File: src/rtl/jtag_dma_cmd_ctrl.sv
// Single-word JTAG command controller that sits in front of the bus-master DMA.
// The optional auto-increment read opcode is compiled in with JTAG_DMA_AUTOINC_EN.
module jtag_dma_cmd_ctrl #(
    parameter int unsigned TIMEOUT_CYCLES = 1024,
    parameter logic [8:0]  BUF_SLOT       = 9'h000
) (
    input  logic        clock,
    input  logic        reset,
    input  logic        cmd_valid,
    output logic        cmd_ready,
    input  logic [1:0]  cmd_opcode,
    input  logic [31:0] cmd_address,
    input  logic [3:0]  cmd_byte_enable,
    input  logic [31:0] cmd_wdata,
    output logic        rsp_valid,
    input  logic        rsp_ready,
    output logic [31:0] rsp_data,
    output logic [1:0]  rsp_status,
    output logic        ipcore_dataReady,
    output logic        ipcore_readReady,
    output logic [3:0]  ipcore_byteEnable,
    output logic [31:0] ipcore_address_to_read,
    input  logic        ipcore_switch_ready,
    input  logic        bus_error,
    output logic [8:0]  buf_address,
    output logic [31:0] buf_dataIn,
    output logic        buf_writeEnable,
    input  logic [31:0] buf_dataOut,
    output logic [2:0]  o_dbg_state
);

    // Handshakes: a command or response transfers on the rising clock edge where valid and
    // ready are both high; the valid side holds its payload stable until that edge.

    typedef enum logic [2:0] {
        ST_IDLE       = 3'd0,
        ST_BUF_WRITE  = 3'd1,
        ST_ISSUE      = 3'd2,
        ST_WAIT_START = 3'd3,
        ST_WAIT_DONE  = 3'd4,
        ST_BUF_READ   = 3'd5,
        ST_CAPTURE    = 3'd6,
        ST_RESP       = 3'd7
    } state_t;

    localparam logic [1:0] OP_NOP     = 2'b00;
    localparam logic [1:0] OP_WRITE   = 2'b01;
    localparam logic [1:0] OP_READ    = 2'b10;
    localparam logic [1:0] OP_AUTOINC = 2'b11;

    localparam logic [1:0] STS_OK      = 2'd0;
    localparam logic [1:0] STS_BUS_ERR = 2'd1;
    localparam logic [1:0] STS_TIMEOUT = 2'd2;
    localparam logic [1:0] STS_ILLEGAL = 2'd3;

    localparam logic [15:0] TMO_LAST = 16'(TIMEOUT_CYCLES - 1);

    state_t      r_state;
    logic        r_is_write;
    logic [31:0] r_addr;
    logic [3:0]  r_be;
    logic [31:0] r_wdata;
    logic        r_err;
    logic [15:0] r_tmo;
    logic [31:0] r_rsp_data;
    logic [1:0]  r_rsp_status;
`ifdef JTAG_DMA_AUTOINC_EN
    logic [31:0] r_last_addr;
    logic [31:0] w_inc_addr;
`endif

    state_t      w_next;
    logic        w_accept;
    logic        w_strobe;
    logic        w_rsp_load;
    logic [1:0]  w_rsp_status;
    logic        w_active;
    logic        w_err;
    logic        w_tmo;
    logic        w_sr;

    assign w_active = (r_state == ST_ISSUE) || (r_state == ST_WAIT_START) ||
                      (r_state == ST_WAIT_DONE);
    // A bus error seen this cycle counts as immediately as one already latched.
    assign w_err    = r_err | bus_error;
    assign w_tmo    = (r_tmo >= TMO_LAST);
    assign w_sr     = ipcore_switch_ready;
`ifdef JTAG_DMA_AUTOINC_EN
    assign w_inc_addr = r_last_addr + 32'd4;
`endif

    always_comb begin
        w_next       = r_state;
        w_accept     = 1'b0;
        w_strobe     = 1'b0;
        w_rsp_load   = 1'b0;
        w_rsp_status = STS_OK;
        case (r_state)
            ST_IDLE: begin
                if (cmd_valid) begin
                    w_accept = 1'b1;
                    case (cmd_opcode)
                        OP_WRITE: w_next = ST_BUF_WRITE;
                        OP_READ:  w_next = ST_ISSUE;
                        OP_AUTOINC: begin
`ifdef JTAG_DMA_AUTOINC_EN
                            w_next = ST_ISSUE;
`else
                            w_next       = ST_RESP;
                            w_rsp_load   = 1'b1;
                            w_rsp_status = STS_ILLEGAL;
`endif
                        end
                        default: begin
                            w_next       = ST_RESP;
                            w_rsp_load   = 1'b1;
                            w_rsp_status = STS_OK;
                        end
                    endcase
                end
            end
            ST_BUF_WRITE: w_next = ST_ISSUE;
            ST_ISSUE, ST_WAIT_START, ST_WAIT_DONE: begin
                // Priority: bus error, then timeout, then normal progress.
                if (w_err && w_sr) begin
                    w_next       = ST_RESP;
                    w_rsp_load   = 1'b1;
                    w_rsp_status = STS_BUS_ERR;
                end else if (w_tmo) begin
                    w_next       = ST_RESP;
                    w_rsp_load   = 1'b1;
                    w_rsp_status = w_err ? STS_BUS_ERR : STS_TIMEOUT;
                end else if (r_state == ST_ISSUE) begin
                    if (w_sr) begin
                        w_strobe = 1'b1;
                        w_next   = ST_WAIT_START;
                    end
                end else if (r_state == ST_WAIT_START) begin
                    if (!w_sr) w_next = ST_WAIT_DONE;
                end else if (w_sr) begin
                    if (r_is_write) begin
                        w_next       = ST_RESP;
                        w_rsp_load   = 1'b1;
                        w_rsp_status = STS_OK;
                    end else begin
                        w_next = ST_BUF_READ;
                    end
                end
            end
            ST_BUF_READ: w_next = ST_CAPTURE;
            ST_CAPTURE: begin
                w_next       = ST_RESP;
                w_rsp_load   = 1'b1;
                w_rsp_status = STS_OK;
            end
            ST_RESP: begin
                if (rsp_ready) w_next = ST_IDLE;
            end
            default: w_next = ST_IDLE;
        endcase
    end

    always_ff @(posedge clock or negedge reset) begin
        if (!reset) begin
            r_state      <= ST_IDLE;
            r_is_write   <= 1'b0;
            r_addr       <= '0;
            r_be         <= '0;
            r_wdata      <= '0;
            r_err        <= 1'b0;
            r_tmo        <= '0;
            r_rsp_data   <= '0;
            r_rsp_status <= '0;
`ifdef JTAG_DMA_AUTOINC_EN
            r_last_addr  <= '0;
`endif
        end else begin
            r_state <= w_next;
            if (w_accept) begin
                r_is_write   <= (cmd_opcode == OP_WRITE);
                r_addr       <= cmd_address;
                r_be         <= cmd_byte_enable;
                r_wdata      <= cmd_wdata;
                r_err        <= 1'b0;
                r_rsp_data   <= '0;
                r_rsp_status <= STS_OK;
`ifdef JTAG_DMA_AUTOINC_EN
                if (cmd_opcode == OP_AUTOINC) begin
                    r_addr      <= w_inc_addr;
                    r_last_addr <= w_inc_addr;
                end else if (cmd_opcode != OP_NOP) begin
                    r_last_addr <= cmd_address;
                end
`endif
            end
            if (w_active && bus_error) r_err <= 1'b1;
            // The timeout window restarts every time ISSUE is entered and saturates.
            if ((w_next == ST_ISSUE) && (r_state != ST_ISSUE)) begin
                r_tmo <= '0;
            end else if (w_active && (r_tmo != 16'hFFFF)) begin
                r_tmo <= r_tmo + 16'd1;
            end
            if (w_rsp_load) r_rsp_status <= w_rsp_status;
            if (r_state == ST_CAPTURE) r_rsp_data <= buf_dataOut;
        end
    end

    assign cmd_ready              = (r_state == ST_IDLE) && reset;
    assign rsp_valid              = (r_state == ST_RESP);
    assign rsp_data               = r_rsp_data;
    assign rsp_status             = r_rsp_status;
    assign ipcore_dataReady       = w_strobe && r_is_write;
    assign ipcore_readReady       = w_strobe && !r_is_write;
    assign ipcore_byteEnable      = w_active ? r_be : 4'd0;
    assign ipcore_address_to_read = w_active ? r_addr : 32'd0;
    assign buf_writeEnable        = (r_state == ST_BUF_WRITE);
    assign buf_address            = ((r_state == ST_BUF_WRITE) || (r_state == ST_BUF_READ)) ?
                                    BUF_SLOT : 9'd0;
    assign buf_dataIn             = (r_state == ST_BUF_WRITE) ? r_wdata : 32'd0;
    assign o_dbg_state            = r_state;

endmodule

File: config.mk
export PLATFORM = asap7
export DESIGN_NAME = jtag_dma_cmd_ctrl
export DESIGN_NICKNAME = d
export VERILOG_FILES = /design/src/rtl/jtag_dma_cmd_ctrl.sv
export SDC_FILE = /design/constraint.sdc
export NUM_CORES = 1
export LEC_CHECK = 0
export BUFFER_PORTS_ARGS = -buffer_cell BUFx2_ASAP7_75t_R
export CAP_MARGIN = 20
export CORE_MARGIN = 1.5
export CORE_UTILIZATION = 30
export CORNER = BC
export DETAILED_ROUTE_END_ITERATION = 12
export GPL_ROUTABILITY_DRIVEN = 0
export PLACE_DENSITY_LB_ADDON = 0.3
export SYNTH_ARGS = -nofsm -noshare
export SYNTH_HDL_FRONTEND = slang
export SYNTH_SLANG_ARGS = --single-unit
export TNS_END_PERCENT = 30
File: constraint.sdc
# times in ps, capacitances in fF
create_clock -name clock -period 270 [get_ports clock]
set_clock_uncertainty 5 [all_clocks]
set_input_delay 67.5 -clock clock [delete_from_list [all_inputs] [get_ports clock]]
set_output_delay 67.5 -clock clock [all_outputs]
set_load 1 [all_outputs]
==> impl_metrics.yaml <==
clocking:
  clock_latency_ps: 62
  numCtsBuffers: 17
  clk_path_buf_depth: 2
  root_buffer: "BUFx4"
  hold_buffers: 0
  path_clk_slew_ps: 13
  cts_tree: "done"
  clock_sinks: 123
  cts_max_level: 4
sta:
  rsz0062_at_grt: "yes"
  setup_slack_ps: -23.8
  finalCritPeriodShare_pct: 109
  setup_viol_count_final: 72
  slew-limit-headroom_pct: 48.5
  final_max_slew_viol_count: 0
  fin_crit_ps: 294
  tightest_slew_ps: 165
  finalHoldViolCount: 0
  max_freq_ghz: 3.40
logic_synthesis:
  netlist_top_cells_area: "DFFASRHQNx1 53%, NOR2x1 15%, AO21x1 6.9%"
  ys_seq_area_share_pct: 53.1
  yosysMostFrequentCell: "NOR2x1"
  syn_area_sq_um: 87.8
  synth_top_area_share_pct: 53.1
  syn_inst: 591
  synthArstFlopShare_pct: 100
  ys_top_cells_by_count: "150 x NOR2x1, 123 x DFFASRHQNx1, 69 x AO21x1"
  synth_area_leader_cell: "DFFASRHQNx1"
  synth.distinct_cells: 39
  synth_warnings: 1
  avgSynthCellArea_sq_um: 0.149
  ys_ff_latch: 123
  ys.flop_type: "DFFASRHQNx1"
setup_path:
  cp_cell_sequence: "NAND2x2 -> OR2x2 -> AND2x6 -> BUFx12f -> NOR2x1 -> BUFx3"
  critical_path_arrival_ps: 221
  regToRegSetupSlack_ps: 1
  rr_worst_depth: 9
  cp_max_fo: 7
  end_kind: "output pin"
  startpoint_type: "flop"
  r2r-start: "o_dbg_state[2]"
  timing.rr.end: "r_tmo[11]"
  worst_path_largest_cell_delay_ps: 58
  critical_path_required_ps: 198
  criticalPathCategory: "flop to output pin"
  critical-path-slowest-cell: "DFFASRHQNx1"
routing:
  ant_nets: 0
  routed_wl_um: 2280
  drtPass1Iterations: 4
  drt-m2-wl_um: 918
  m4_length_um: 306
  first_iter_violations: 193
  drc: 0
  num_vias: 6760
  vias_per_cell: 6.20
  m3WireLength_um: 928
  wire_per_inst_um: 2.09
global_routing:
  grt_max_degree: 79
  grt_pass1_wl_um: 3440
  gr-usage-all-layers_pct: 6.68
  grt_overflow: 0
  grt_pass1_vias: 6168
layout:
  syn2layout_area_growth_pct: 38.0
  utilization_pct: 42.4
  n_antenna_cell: 0
  fin_area_sq_um: 121
  drive_above_1_share_pct: 37.1
  fin_nets: 1062
  nFillCells: 1499
die:
  rows: 62
  io_pins: 227
  fp.dieW_um: 20.1
  start_util_pct: 30.7
  die_area_sq_um: 404
  dieHeight_um: 20.1
  coreArea_sq_um: 286
run_status:
  violations: "setup timing"
  outcome: "finished with violations"
pwr:
  power_density_nw_per_um2: 32200
  internal_power_mw: 2.51
  power_frac_seq_pct: 34.4
  switching_share_pct: 35.7
  irDropWorstVdd_uv: 6650
  p_comb_share_pct: 45.6
  p_switching_mw: 1.39
  leakage_nw: 59.4
  p_clk_share_pct: 20.0
  total_power_mw: 3.90
hold_path:
  hold_path_startpoint: "cmd_wdata[21]"
  hold_end: "r_wdata[21]"
  hold_path_depth: 2
  hp-class: "input pin to flop"
placed_design:
  io_buffers: 217
  place_area_sq_um: 111
  dp.final_hpwl_um: 1680
job:
  max_cap_violations: 0
metrics by stage:
step	worst slack, ps	std cells	hold WS [ps]	TNS [ps]
floorplan	20.6	721	37.5	0
global placement	12.5	1036	41.0	0
detailed placement	11.6	1036	41.2	0
CTS	-26.8	1088	10.7	-1654
global route	-32.3	1091	8.49	-2092
finish	-23.8	1091	11.1	-1441
power by group through the flow:
| stage | combinational [mW] | sequential, mW | clock [mW] |
|---|---|---|---|
| final | 1.78 | 1.34 | 0.781 |
| after global routing | 1.88 | 1.36 | 0.815 |
| after CTS | 1.75 | 1.34 | 0.794 |
| after detailed placement | 1.58 | 1.36 | 0 |
| after global placement | 1.57 | 1.35 | 0 |
| after floorplan | 1.16 | 1.33 | 0 |
layout by cell type (no fill, tap or decap), drive strengths merged:
master and instances:
BUF 289, NOR2 150, DFFASRHQN 123, TIEHI 123, AO21 69, INV 66, AO32 35, AND2 18
AND3 14, OR3 11, NAND2 10, TIELO 9, OA21 8, OR4 8, AO221 8, AND4 4
OR2 3, AOI21 3, XOR2 3, AO222 2, OAI21 2, OA211 1, AOI211 1, AOI22 1
XNOR2 1, AND5 1, AO22 1, OAI22 1, OR5 1, CKINVDC 1
flip-flops by register name (all words and copies together), names as in the netlist:
register     count
o_dbg_state      3
r_addr          32
r_be             4
r_err            1
r_is_write       1
r_tmo           16
r_wdata         32
rsp_data        32
rsp_status       2
logic make-up (layout without fill, tap and decap cells):
family,after synthesis,in the layout,share of synthesized area (%)
AO/OA/AOI/OAI,132,132,15.7
XOR/XNOR,4,4,0.731
buffers and inverters,110,356,7.74
flip-flops,123,123,53.1
other,2,132,0.0997
AND/OR/NAND/NOR,220,220,22.6
how the worst max path moves through the flow:
stage | start | endpoint | slack (ps) | cells after the start
6_report | o_dbg_state[1] | ipcore_address_to_read[30] | -24 | 6
5_1_grt | o_dbg_state[1] | ipcore_byteEnable[2] | -32 | 6
4_1_cts | o_dbg_state[1] | ipcore_address_to_read[0] | -27 | 6
3_5_place_dp | ipcore_switch_ready | r_tmo[11] | 12 | 7
3_3_place_gp | ipcore_switch_ready | r_tmo[7] | 13 | 7
2_1_floorplan | r_tmo[2] | r_tmo[12] | 21 | 8
area by class of cell:
class / instances / area [sq um] / share of cell area (%)
Clock inverter: 10 / 1.17 / 0.963
Inverter: 57 / 2.57 / 2.12
Clock buffer: 22 / 4.26 / 3.51
Multi-Input combinational cell: 356 / 35.0 / 28.9
Tap cell: 124 / 3.62 / 2.98
Timing Repair Buffer: 267 / 22.1 / 18.3
Sequential cell: 123 / 46.6 / 38.5
Tie cell: 132 / 5.77 / 4.77
repair_timing:
item                       4_1_cts  5_1_grt
pin swaps                        6        8
setup buffers                   17        3
gates resized for setup         66       14
setup endpoints to repair       72       78
cloned                           3        0
critical path, delay by kind of cell (launching register included):
kind	cells	cell delay (ps)
buffers and inverters	2	31
flip-flops	1	58
AND/OR/NAND/NOR	4	64
per-layer routing:
layer	vias to the layer above	GRT usage (%)	share of wire, %
M2	3646	15.6	40
M1	2550	-	-
M3	453	11.1	41
M6	0	0	0
M4	111	4.05	13
M5	0	2.53	5.6
M7	-	0	0
No activity file was read; power rests on OpenSTA's default activity.
